<file path="src/rtl/collision_arbiter_frame_if.sv">
// collision_arbiter_frame_if: raster sample inputs and game-state outputs of the frame collision arbiter
interface collision_arbiter_frame_if #(
    parameter int N_OBJ   = 15,
    parameter int SCORE_W = 16,
    parameter int LIVES_W = 2
);
    logic               pix_valid;
    logic [9:0]         px;
    logic [9:0]         py;
    logic [N_OBJ-1:0]   pixels;
    logic               frame_end;
    logic [N_OBJ-1:0]   reset_obj;
    logic [SCORE_W-1:0] score;
    logic [LIVES_W-1:0] lives;
    logic               invuln;
    logic               game_over;

    modport master (
        output pix_valid, px, py, pixels, frame_end,
        input  reset_obj, score, lives, invuln, game_over
    );

    modport slave (
        input  pix_valid, px, py, pixels, frame_end,
        output reset_obj, score, lives, invuln, game_over
    );
endinterface

</file>
<file path="src/rtl/collision_arbiter_frame.sv">
// collision_arbiter_frame: accumulates per-frame object hits, applies score/lives/respawns at frame_end.
// Define BONUS_LIFE_EN to award an extra life each time the score crosses a multiple of BONUS_SCORE.
module collision_arbiter_frame #(
    parameter int N_BULLETS     = 4,
    parameter int N_ROCKS       = 10,
    parameter int SCORE_W       = 16,
    parameter int LIVES_W       = 2,
    parameter int START_LIVES   = 3,
    parameter int ROCK_POINTS   = 1,
    parameter int H_LIMIT       = 660,
    parameter int V_LIMIT       = 500,
    parameter int INVULN_FRAMES = 120,
    parameter int BONUS_SCORE   = 1000
) (
    input logic clk_60hz,
    input logic reset_game,
    collision_arbiter_frame_if.slave bus
);
    localparam int N_OBJ = 1 + N_BULLETS + N_ROCKS;
    localparam int CW    = $clog2(INVULN_FRAMES + 1);
    localparam int PCW   = $clog2(N_ROCKS + 1);

    typedef enum logic [1:0] {PLAY, INVULN, OVER} state_t;

    state_t               state;
    logic [N_OBJ-1:0]     border_acc, kill_acc, border_all, kill_all;
    logic [N_ROCKS-1:0]   rock_acc, rock_all, rocks;
    logic [N_BULLETS-1:0] bullets;
    logic                 ship_hit, hit_all, acc_en, in_border, br, sr;
    logic [CW-1:0]        cnt;
    logic [PCW-1:0]       pc;
    logic [SCORE_W:0]     sum;
    logic [SCORE_W-1:0]   score_n;
    logic [LIVES_W-1:0]   lives_b;

    assign bullets       = bus.pixels[N_BULLETS:1];
    assign rocks         = bus.pixels[N_OBJ-1:N_BULLETS+1];
    assign acc_en        = bus.pix_valid && state != OVER;
    assign in_border     = bus.px > 10'(H_LIMIT) || bus.py > 10'(V_LIMIT);
    assign br            = |bullets && |rocks;
    assign sr            = bus.pixels[0] && |rocks && state == PLAY;
    assign bus.invuln    = state == INVULN;
    assign bus.game_over = state == OVER;

    // *_all fold the current sample into the accumulators so a frame_end sample counts
    always_comb begin
        border_all = border_acc | (acc_en && in_border ? bus.pixels : '0);
        kill_all   = kill_acc | (acc_en && !in_border && br ? {rocks, bullets, 1'b0} :
                                 acc_en && !in_border && sr ? {rocks, {N_BULLETS{1'b0}}, 1'b1} : '0);
        rock_all   = rock_acc | (acc_en && !in_border && br ? rocks : '0);
        hit_all    = ship_hit || (acc_en && !in_border && !br && sr);
        pc = '0;
        for (int i = 0; i < N_ROCKS; i++) pc = pc + PCW'(rock_all[i]);
        sum     = {1'b0, bus.score} + (SCORE_W+1)'(pc * ROCK_POINTS);
        score_n = sum[SCORE_W] ? '1 : sum[SCORE_W-1:0];
`ifdef BONUS_LIFE_EN
        lives_b = (32'(score_n) / BONUS_SCORE > 32'(bus.score) / BONUS_SCORE) && bus.lives != '1 ?
                  bus.lives + 1'b1 : bus.lives;
`else
        lives_b = bus.lives;
`endif
    end

    always_ff @(posedge clk_60hz) begin
        if (reset_game) begin
            state         <= PLAY;
            bus.score     <= '0;
            bus.lives     <= LIVES_W'(START_LIVES);
            bus.reset_obj <= '1;
            cnt           <= '0;
            border_acc    <= '0;
            kill_acc      <= '0;
            rock_acc      <= '0;
            ship_hit      <= 1'b0;
        end else begin
            bus.reset_obj <= '0;
            if (bus.frame_end && state != OVER) begin
                bus.reset_obj <= border_all | kill_all;
                bus.score     <= score_n;
                border_acc    <= '0;
                kill_acc      <= '0;
                rock_acc      <= '0;
                ship_hit      <= 1'b0;
                if (hit_all) begin
                    if (lives_b <= LIVES_W'(1)) begin
                        bus.lives <= '0;
                        state     <= OVER;
                    end else begin
                        bus.lives <= lives_b - 1'b1;
                        state     <= INVULN;
                        cnt       <= CW'(INVULN_FRAMES);
                    end
                end else begin
                    bus.lives <= lives_b;
                    if (state == INVULN) begin
                        cnt <= cnt - 1'b1;
                        if (cnt == CW'(1)) state <= PLAY;
                    end
                end
            end else begin
                border_acc <= border_all;
                kill_acc   <= kill_all;
                rock_acc   <= rock_all;
                ship_hit   <= hit_all;
            end
        end
    end
endmodule
</file>
<file path="src/flat_wrapper.sv">
// flat-port wrapper written by rule: the top's interface ports become plain ports
module collision_arbiter_frame_flat 
#(
    parameter int N_BULLETS     = 4,
    parameter int N_ROCKS       = 10,
    parameter int SCORE_W       = 16,
    parameter int LIVES_W       = 2,
    parameter int START_LIVES   = 3,
    parameter int ROCK_POINTS   = 1,
    parameter int H_LIMIT       = 660,
    parameter int V_LIMIT       = 500,
    parameter int INVULN_FRAMES = 120,
    parameter int BONUS_SCORE   = 1000
)
  (clk_60hz, reset_game, bus_pix_valid, bus_px, bus_py, bus_pixels, bus_frame_end, bus_reset_obj, bus_score, bus_lives, bus_invuln, bus_game_over);
  collision_arbiter_frame_if #(.SCORE_W(SCORE_W), .LIVES_W(LIVES_W)) bus_i ();
  input logic clk_60hz;
  input logic reset_game;
  input wire logic [$bits(bus_i.pix_valid)-1:0] bus_pix_valid;
  input wire logic [$bits(bus_i.px)-1:0] bus_px;
  input wire logic [$bits(bus_i.py)-1:0] bus_py;
  input wire logic [$bits(bus_i.pixels)-1:0] bus_pixels;
  input wire logic [$bits(bus_i.frame_end)-1:0] bus_frame_end;
  output wire logic [$bits(bus_i.reset_obj)-1:0] bus_reset_obj;
  output wire logic [$bits(bus_i.score)-1:0] bus_score;
  output wire logic [$bits(bus_i.lives)-1:0] bus_lives;
  output wire logic [$bits(bus_i.invuln)-1:0] bus_invuln;
  output wire logic [$bits(bus_i.game_over)-1:0] bus_game_over;
  assign bus_i.pix_valid = bus_pix_valid;
  assign bus_i.px = bus_px;
  assign bus_i.py = bus_py;
  assign bus_i.pixels = bus_pixels;
  assign bus_i.frame_end = bus_frame_end;
  assign bus_reset_obj = bus_i.reset_obj;
  assign bus_score = bus_i.score;
  assign bus_lives = bus_i.lives;
  assign bus_invuln = bus_i.invuln;
  assign bus_game_over = bus_i.game_over;
  collision_arbiter_frame #(.N_BULLETS(N_BULLETS), .N_ROCKS(N_ROCKS), .SCORE_W(SCORE_W), .LIVES_W(LIVES_W), .START_LIVES(START_LIVES), .ROCK_POINTS(ROCK_POINTS), .H_LIMIT(H_LIMIT), .V_LIMIT(V_LIMIT), .INVULN_FRAMES(INVULN_FRAMES), .BONUS_SCORE(BONUS_SCORE)) u_core (.clk_60hz(clk_60hz), .reset_game(reset_game), .bus(bus_i));
endmodule
</file>
<file path="config.mk">
export PLATFORM = ihp-sg13g2
export DESIGN_NAME = collision_arbiter_frame_flat
export DESIGN_NICKNAME = d
export VERILOG_FILES = /design/src/rtl/collision_arbiter_frame_if.sv /design/src/rtl/collision_arbiter_frame.sv /design/src/flat_wrapper.sv
export SDC_FILE = /design/constraint.sdc
export NUM_CORES = 1
export LEC_CHECK = 0
export BUFFER_PORTS_ARGS = -buffer_cell sg13g2_buf_2
export CORE_ASPECT_RATIO = 1.4
export CORE_UTILIZATION = 40
export DETAILED_ROUTE_END_ITERATION = 10
export PLACE_DENSITY = 0.57
export SLEW_MARGIN = 0
export SYNTH_ARGS = -nofsm -noshare
export SYNTH_HDL_FRONTEND = slang
export SYNTH_SLANG_ARGS = --single-unit
</file>
<file path="constraint.sdc">
create_clock -name clk_60hz -period 3.6 [get_ports clk_60hz]
set_clock_uncertainty 0.2 [all_clocks]
set_input_delay 0.18 -clock clk_60hz [delete_from_list [all_inputs] [get_ports clk_60hz]]
set_output_delay 0.18 -clock clk_60hz [all_outputs]
set_load 0.01 [all_outputs]
</file>
==> impl_metrics.env, run 1 <==
export IMPL_finalCritPeriodShare_pct=92.9
export IMPL_synth_top_area_share_pct=47.7
export IMPL_finalPower_mw=2.46
export IMPL_grt_first_pass_wirelength_um=27500
export IMPL_overflow=0
export IMPL_cts_buffers=17
export IMPL_critPathKind="reg2reg"
export IMPL_syn_inst=558
export IMPL_synth_warnings=1
export IMPL_vdd_drop_max_mv=2.71
export IMPL_leakagePower_nw=686
export IMPL_finalSetupViolCount=0
export IMPL_relSlewSlack_pct=86.0
export IMPL_max_freq_mhz=299
export IMPL_rows=45
export IMPL_power_switching_mw=0.429
export IMPL_cts_buffer_depth=2
export IMPL_io_pins=74
export IMPL_grt_usage_pct=7.24
export IMPL_status="finished, violations left"
export IMPL_fin_util_pct=51.8
export IMPL_wl_per_cell_um=23.0
export IMPL_cts_sinks=83
export IMPL_cap_violations=0
export IMPL_synth_seq_cells=83
export IMPL_antenna_left=0
export IMPL_worstPathArrival_ps=3300
export IMPL_drive_above_1_share_pct=13.3
export IMPL_synthTopCellsByCount="83 x dfrbpq_1, 71 x a21oi_1, 64 x nor2_1"
export IMPL_internal_power_mw=2.03
export IMPL_grt_start_max_net_pins=17
export IMPL_clock_latency_ps=290
export IMPL_yosysSeqAreaShare_pct=47.7
export IMPL_tightest_slew_ps=350
export IMPL_vias_per_cell=5.76
export IMPL_holdWs_ps=30.1
export IMPL_final_max_slew_viol_count=0
export IMPL_cts_tree="built"
export IMPL_synthTopCellsByArea="dfrbpq_1 48%, a21oi_1 7.6%, nor2_1 5.4%, o21ai_1 4.0%, or2_1 3.9%"
export IMPL_port_buffers=73
export IMPL_pre_cts_ws_ps=-93.8
export IMPL_antenna_found_initial=0
export IMPL_dieArea_mm2=0.0329
export IMPL_switching_share_pct=17.5
export IMPL_crit_path_cell_trace="nand2b_1, nand4_1, a221oi_1, buf_2, buf_8, buf_2, buf_1, a21oi_1, nand2_1, nand4_1, mux2_1, a221oi_1, xor2_1, o21ai_1, buf_2, buf_1, nand4_1, nand4_1, buf_1, nand4_1, a221oi_1"
export IMPL_drc=0
export IMPL_totalWireLength_um=17300
export IMPL_nNetsFinal=782
export IMPL_fin_crit_ps=3340
export IMPL_clock_root_buffer="buf_8"
export IMPL_tap_cells=0
export IMPL_first_pass_iters=4
export IMPL_violations="max-fanout violations"
export IMPL_cts_resized_gates=0
export IMPL_critPathCaptureType="flop"
export IMPL_ys_flop_type="dfrbpq_1"
export IMPL_syn_avg_cell_area_um2=15.3
export IMPL_hp_class="in2reg"
export IMPL_synth_most_common_cell="dfrbpq_1"
export IMPL_pwr_share_comb_pct=7.8
export IMPL_start_util_pct=40.8
export IMPL_cp_required_ps=3550
export IMPL_p_per_area_mw_per_mm2=227
export IMPL_setup_ws_ps=256
export IMPL_path_clk_slew_ps=30
export IMPL_slowest_delay_ps=210
export IMPL_dp_hpwl_um=13400
export IMPL_areaGrowthSynthToFinish_pct=26.8
export IMPL_first_iter_violations=196
export IMPL_drv_fanout=1
export IMPL_fp_coreArea_mm2=0.0209
export IMPL_crit_path_frequent_cell="nand4_1"
export IMPL_seq_power_share_pct=52.1
export IMPL_vias=4340
export IMPL_syn_cell_area_mm2=0.00853
export IMPL_timing_hold_violations_final=0
export IMPL_cp_max_fo=8
export IMPL_grt_pass1_vias=4294
export IMPL_diodes=0
export IMPL_layout_cells_non_filler=754
export IMPL_critPathSlowestCell="dfrbpq_1"
export IMPL_die_width_um=158
export IMPL_start_kind="flop"
export IMPL_p_clk_share_pct=40.1
export IMPL_yosysUniqueCellTypes=34
export IMPL_chipHeight_um=208
export IMPL_yosysTopAreaCell="dfrbpq_1"
export IMPL_placed_cells=699
export IMPL_place_gp_congestion=0.543
export IMPL_htree_levels=4
cell usage in the layout (no fill, tap or decap), drive strengths merged, types with 8 or more instances in the layout:
cell type / count
or2: 37
and2: 10
nand2b: 10
inv: 38
tiehi: 83
nor2b: 12
nand3: 20
a221oi: 18
and3: 8
xnor2: 9
dfrbpq: 83
nand4: 15
dlygate4sd3: 16
nor3: 9
buf: 131
nand2: 27
a21oi: 72
nor2: 65
a21o: 15
o21ai: 38
cells by family (layout without fill, tap and decap cells):
logic type	Yosys count	count (layout)	share of synthesized area (%)
other cells	1	83	0.0851
compound gates	149	149	17.8
simple gates	234	234	24.8
flops	83	83	47.7
xor+xnor	14	14	2.38
mux	6	6	1.28
buf+inv	71	185	5.96
path summary, 6_finish.rpt:
kind         cells past startpoint                start              endpoint  slack, ps
min                              5        bus_frame_end         u_core.cnt[0]         30
max                             21      u_core.state[0]  u_core.bus.score[12]        260
min reg2reg                      2  u_core.kill_acc[13]   u_core.kill_acc[13]         80
max reg2reg                     21      u_core.state[0]  u_core.bus.score[12]        260
worst max-delay path, delay by kind of cell, from the launching register on:
family / cells / cell delay, ps
flip-flops: 1 / 210
AND/OR/NAND/NOR: 7 / 930
multiplexers: 1 / 150
AO/OA/AOI/OAI: 5 / 720
XOR/XNOR: 1 / 140
buffers and inverters: 7 / 850
power groups by stage:
stage | Combinational, mW | Sequential (mW) | Clock, mW
after floorplan | 0.116 | 1.29 | 0
after global placement | 0.174 | 1.29 | 0
after detailed placement | 0.176 | 1.29 | 0
after CTS | 0.187 | 1.28 | 1.01
after global routing | 0.213 | 1.28 | 1.05
final | 0.191 | 1.28 | 0.986
state kept, by name, summed over array words and instances (netlist names):
name / count
u_core.bus.score: 16
u_core.border_acc: 15
u_core.bus.reset_obj: 15
u_core.kill_acc: 15
u_core.rock_acc: 10
u_core.cnt: 7
u_core.bus.lives: 2
u_core.state: 2
u_core.ship_hit: 1
what timing repair did:
| item | CTS | global route |
|---|---|---|
| hold buffers | 16 | 0 |
| setup endpoints to repair | 0 | 16 |
| setup buffers | 0 | 9 |
| endpoints found under the hold margin | 44 | 0 |
routing by layer:
metal / vias up / share of wire, % / routed length, um / track usage (%)
Metal1: 2308 / - / - / -
Metal2: 1951 / 56 / 9660 / 19.7
Metal3: 81 / 42 / 7260 / 10.5
Metal4: 0 / 2.3 / 401 / 0.0705
Metal5: - / 0 / 0 / 0
metrics by stage:
stage | instance area, um2 | setup TNS (ps)
final | 10800 | 0
after global routing | 10800 | -12.4
after CTS | 10700 | 0
after detailed placement | 9670 | -699
after global placement | 9670 | 0
after floorplan | 9130 | 0
layout make-up:
class | instances | area, um2
clock buffers | 17 | 749
clock inverters | 13 | 70.8
fillers | 1233 | 10100
inverters | 25 | 136
multi-input cells | 403 | 3950
flip-flops and latches | 83 | 4070
tie cells | 83 | 602
repair buffers | 130 | 1240
Note: power is estimated with default switching activity, not from simulation.
==> run 2, diff against run 1 <==
Settings changed: CORE_MARGIN set to 25, GPL_TIMING_DRIVEN set to 0.
==> impl_metrics.env, run 2 (synthesized netlist as in run 1, its figures left out) <==
export IMPL_dp_hpwl_um=14600
export IMPL_start_kind="flop"
export IMPL_antenna_left=0
export IMPL_multi_input_area_mm2=0.00396
export IMPL_crit_buf_inv=8
export IMPL_max_freq_mhz=300
export IMPL_setup_ws_ps=268
export IMPL_r2r_start="u_core.state[0]"
export IMPL_worstPathArrival_ps=3280
export IMPL_areaGrowthSynthToFinish_pct=29.1
export IMPL_leakagePower_nw=672
export IMPL_overflow=0
export IMPL_die_width_um=173
export IMPL_cts_buffer_depth=2
export IMPL_cap_violations=0
export IMPL_tap_cells=0
export IMPL_rows=45
export IMPL_first_iter_violations=232
export IMPL_detailed_place_area_mm2=0.00987
export IMPL_cts_buffers=17
export IMPL_largest_register="u_core.bus.score"
export IMPL_clock_root_buffer="buf_8"
export IMPL_vias=4443
export IMPL_critPathCaptureType="flop"
export IMPL_cts_tree="built"
export IMPL_first_pass_iters=5
export IMPL_finalSetupViolCount=0
export IMPL_slowest_delay_ps=200
export IMPL_timing_hold_violations_final=0
export IMPL_fin_crit_ps=3330
export IMPL_io_pins=74
export IMPL_status="finished, violations left"
export IMPL_critPathKind="reg2reg"
export IMPL_pre_cts_ws_ps=-229
export IMPL_violations="max-fanout violations"
export IMPL_chipHeight_um=223
export IMPL_critPathSlowestCell="dfrbpq_1"
export IMPL_tightest_slew_ps=330
export IMPL_cts_sinks=83
export IMPL_place_gp_congestion=0.578
export IMPL_crit_family="compound AO/OA/AOI/OAI gates"
export IMPL_diodes=0
export IMPL_drive_above_1_share_pct=12.9
export IMPL_regArea_mm2=0.00407
export IMPL_holdWs_ps=15.7
export IMPL_vias_per_cell=5.71
export IMPL_antenna_found_initial=0
export IMPL_relSlewSlack_pct=86.8
export IMPL_p_per_area_mw_per_mm2=224
export IMPL_crit_start="u_core.state[0]"
export IMPL_grt_pass1_vias=4490
export IMPL_hp_class="in2reg"
export IMPL_start_util_pct=40.8
export IMPL_wl_per_cell_um=23.7
export IMPL_cp_max_fo=8
export IMPL_nNetsFinal=806
export IMPL_port_buffers=63
export IMPL_final_max_slew_viol_count=0
export IMPL_grt_first_pass_wirelength_um=29500
export IMPL_grt_usage_pct=6.64
export IMPL_drc=0
export IMPL_vdd_drop_max_mv=3.24
export IMPL_crit_path_cell_trace="nand2b_2, nand4_1, a221oi_1, buf_2, buf_8, buf_2, buf_2, buf_4, nand2b_1, a21oi_1, a21oi_1, a221oi_1, o21ai_1, o21ai_1, or2_1, buf_1, nand4_1, nand4_1, buf_8, buf_2, nand4_1, a221oi_1"
export IMPL_grt_start_max_net_pins=17
export IMPL_path_clk_slew_ps=30
export IMPL_largest_reg_flops=16
export IMPL_drv_fanout=1
export IMPL_dieArea_mm2=0.0386
export IMPL_rsz0062_at_grt="false"
export IMPL_clock_latency_ps=300
export IMPL_fp_coreArea_mm2=0.0209
export IMPL_totalWireLength_um=18500
export IMPL_finalCritPeriodShare_pct=92.5
export IMPL_nFillCells=1230
export IMPL_min_from="bus_frame_end"
export IMPL_htree_levels=4
export IMPL_layout_common_cells="83 x dfrbpq_1, 83 x tiehi, 71 x buf_2"
export IMPL_finalInstanceArea_mm2=0.0110
export IMPL_cp_required_ps=3550
[run 2: changes by cell type in the layout (fill, tap and decap cells not counted), sizes merged]
cell,previous run,this run
buf,131,157
dlygate4sd3,16,14
[run 2: where the power goes]
group,switching (mW),internal (mW)
Sequential,0.00737,1.27
Clock,0.317,0.676
Combinational,0.114,0.0853
Total,0.438,2.03
[run 2: per-stage QoR]
| stage | setup TNS [ps] | utilization (%) | instances | power [mW] |
|---|---|---|---|---|
| 2_1_floorplan | 0 | - | 640 | 1.41 |
| 3_3_place_gp | 0 | 46.4 | 703 | 1.46 |
| 3_5_place_dp | -1300 | 47.2 | 727 | 1.47 |
| 4_1_cts | 0 | 52.5 | 775 | 2.49 |
| 5_1_grt | 0 | 52.7 | 778 | 2.56 |
| 6_report | 0 | 52.7 | 778 | 2.47 |
[run 2: worst paths after layout]
check                                            to  slack [ps]  cells after the start
worst max-delay path            u_core.bus.score[8]         270                     22
worst min-delay path                  u_core.cnt[0]          20                      5
worst max register to register  u_core.bus.score[8]         270                     22
worst min register to register   u_core.kill_acc[2]          80                      2
[run 2: worst register-to-register path: stages (launching register included)]
cell,delay [ps]
dfrbpq_1,200
nand2b_2,120
nand4_1,120
a221oi_1,160
buf_2,160
buf_8,80
buf_2,110
buf_2,110
buf_4,120
nand2b_1,60
a21oi_1,90
a21oi_1,100
a221oi_1,180
o21ai_1,150
o21ai_1,170
or2_1,110
buf_1,120
nand4_1,160
nand4_1,130
buf_8,100
buf_2,120
nand4_1,130
a221oi_1,180
[run 2: area by class of cell]
| type | instances | area share [%] |
|---|---|---|
| clock inverters | 13 | 0.642 |
| tie cells | 83 | 5.47 |
| multi-input cells | 403 | 36.0 |
| flip-flops and latches | 83 | 36.9 |
| clock buffers | 17 | 6.80 |
| repair buffers | 108 | 9.59 |
| plain buffers | 46 | 3.39 |
| inverters | 25 | 1.24 |
[run 2: timing repair]
action                                 4_1_cts  5_1_grt
pin swaps                                    3        4
endpoints found under the hold margin       31        0
hold buffers                                14        0
gates resized for setup                      1        8
setup endpoints to repair                    7       15
setup buffers                                4        3
[run 2: layer usage]
layer	share of wire [%]	wire [um]	vias up	global-route usage, %
Metal1	-	-	2352	-
Metal2	56	10400	2018	18.0
Metal3	41	7620	73	9.60
Metal4	2.4	439	0	0
Metal5	0	0	-	0
==> run 3, diff against run 2 <==
Settings changed: CORE_UTILIZATION 40 to 58, PLACE_DENSITY 0.57 to 0.79.
==> impl_metrics.env, run 3 (synthesized netlist as in run 1, its figures left out) <==
export IMPL_final_max_slew_viol_count=0
export IMPL_status="finished, violations left"
export IMPL_rows=37
export IMPL_leakagePower_nw=275
export IMPL_crit_buf_inv=7
export IMPL_tap_cells=0
export IMPL_tightest_slew_ps=347
export IMPL_finalSetupViolCount=0
export IMPL_path_clk_slew_ps=30
export IMPL_drc=0
export IMPL_vias=4718
export IMPL_violations="max-fanout violations"
export IMPL_p_per_area_mw_per_mm2=224
export IMPL_layout_common_cells="83 x dfrbpq_1, 83 x tiehi, 71 x buf_2"
export IMPL_start_util_pct=59.9
export IMPL_clock_latency_ps=290
export IMPL_cts_buffers=17
export IMPL_first_iter_violations=351
export IMPL_largest_register="u_core.bus.score"
export IMPL_place_gp_congestion=0.607
export IMPL_finalCritPeriodShare_pct=93.8
export IMPL_start_kind="flop"
export IMPL_fin_crit_ps=3380
export IMPL_diodes=0
export IMPL_finalInstanceArea_mm2=0.0110
export IMPL_clock_root_buffer="buf_8"
export IMPL_vias_per_cell=6.06
export IMPL_worstPathArrival_ps=3320
export IMPL_crit_family="compound AO/OA/AOI/OAI gates"
export IMPL_wl_metal2_um=10200
export IMPL_totalWireLength_um=18800
export IMPL_fp_coreArea_mm2=0.0142
export IMPL_dp_hpwl_um=14500
export IMPL_setup_tns_ps=0
export IMPL_chipHeight_um=194
export IMPL_critPathKind="reg2reg"
export IMPL_drive_above_1_share_pct=12.7
export IMPL_antenna_found_initial=0
export IMPL_overflow=0
export IMPL_cap_violations=0
export IMPL_wl_metal3_um=7160
export IMPL_drv_fanout=1
export IMPL_antenna_left=0
export IMPL_wl_per_cell_um=24.2
export IMPL_port_buffers=63
export IMPL_largest_reg_flops=16
export IMPL_rrSetupSlack_ps=220
export IMPL_critPathCaptureType="flop"
export IMPL_hp_class="in2reg"
export IMPL_crit_path_frequent_cell="buf_2"
export IMPL_max_freq_mhz=296
export IMPL_grt_start_max_net_pins=17
export IMPL_die_width_um=153
export IMPL_io_pins=74
export IMPL_cts_tree="built"
export IMPL_cp_max_fo=8
export IMPL_htree_levels=4
export IMPL_cts_sinks=83
export IMPL_cp_required_ps=3540
export IMPL_nNetsFinal=806
export IMPL_cts_buffer_depth=2
export IMPL_areaGrowthSynthToFinish_pct=29.0
export IMPL_metal4_length_um=1450
export IMPL_grt_first_pass_wirelength_um=29200
export IMPL_timing_hold_violations_final=0
export IMPL_critPathSlowestCell="dfrbpq_1"
export IMPL_grt_usage_pct=8.72
export IMPL_detailed_place_area_mm2=0.00987
export IMPL_fin_util_pct=77.3
export IMPL_first_pass_iters=4
export IMPL_grt_pass1_vias=4501
export IMPL_slowest_delay_ps=210
export IMPL_dieArea_mm2=0.0295
export IMPL_relSlewSlack_pct=86.2
export IMPL_crit_path_cell_trace="nand2b_2, nand4_1, a221oi_1, buf_2, buf_2, buf_2, a21oi_1, buf_1, o21ai_1, nand3_1, a221oi_1, o21ai_1, o21ai_1, or2_1, buf_1, nand4_1, nand4_1, buf_8, buf_2, nand3_1, a221oi_1"
export IMPL_vdd_drop_max_mv=1.97
run 3: cell types whose count changed in the layout (fill, tap and decap cells not counted), sizes merged:
cell and change:
buf -1, dlygate4sd3 +1
run 3: what timing repair did:
item,CTS,global route
setup buffers,0,6
cloned,0,0
hold buffers,15,0
endpoints found under the setup margin,7,16
gates resized for setup,1,7
pin swaps,1,6
hold endpoints to repair,32,0
run 3: cell type report:
cell class	instances	area [um2]
sequential	83	4070
buffer	46	374
tie	83	602
timing repair buffer	108	1050
clock inverter	13	70.8
inverter	25	136
clock buffer	17	749
multi-input combinational	403	3960
fill	620	3220
run 3: per-layer routing:
metal,vias up,share of wire (%),global-route usage [%]
Metal1,2354,-,-
Metal2,2112,54,24.3
Metal3,246,38,11.6
Metal4,6,7.7,0.845
Metal5,-,0.13,0
run 3: per-stage QoR:
stage	cells	hold slack (ps)	setup WS, ps	power, mW
3_5_place_dp	727	73.2	-49.9	1.47
6_report	778	26.0	224	2.46
4_1_cts	772	25.1	17.9	2.47
2_1_floorplan	640	59.6	745	1.41
3_3_place_gp	703	68.1	354	1.46
5_1_grt	778	53.9	-16.5	2.53
run 3: path summary, 6_finish.rpt:
| check | start | endpoint | cells after the start |
|---|---|---|---|
| hold reg to reg | u_core.kill_acc[1] | u_core.kill_acc[1] | 2 |
| hold / removal | bus_pixels[6] | u_core.rock_acc[1] | 3 |
| setup / recovery | u_core.state[0] | u_core.bus.score[5] | 21 |
| setup reg to reg | u_core.state[0] | u_core.bus.score[5] | 21 |
run 3: power by group:
| group | total [mW] | internal, mW | switching (mW) |
|---|---|---|---|
| Combinational | 0.202 | 0.0838 | 0.118 |
| Sequential | 1.28 | 1.27 | 0.00792 |
| Clock | 0.980 | 0.675 | 0.305 |
run 3: tightest hold or removal path, cell delays in order:
cell and delay [ps]:
buf_1 80, a21oi_1 160, nor2_1 60
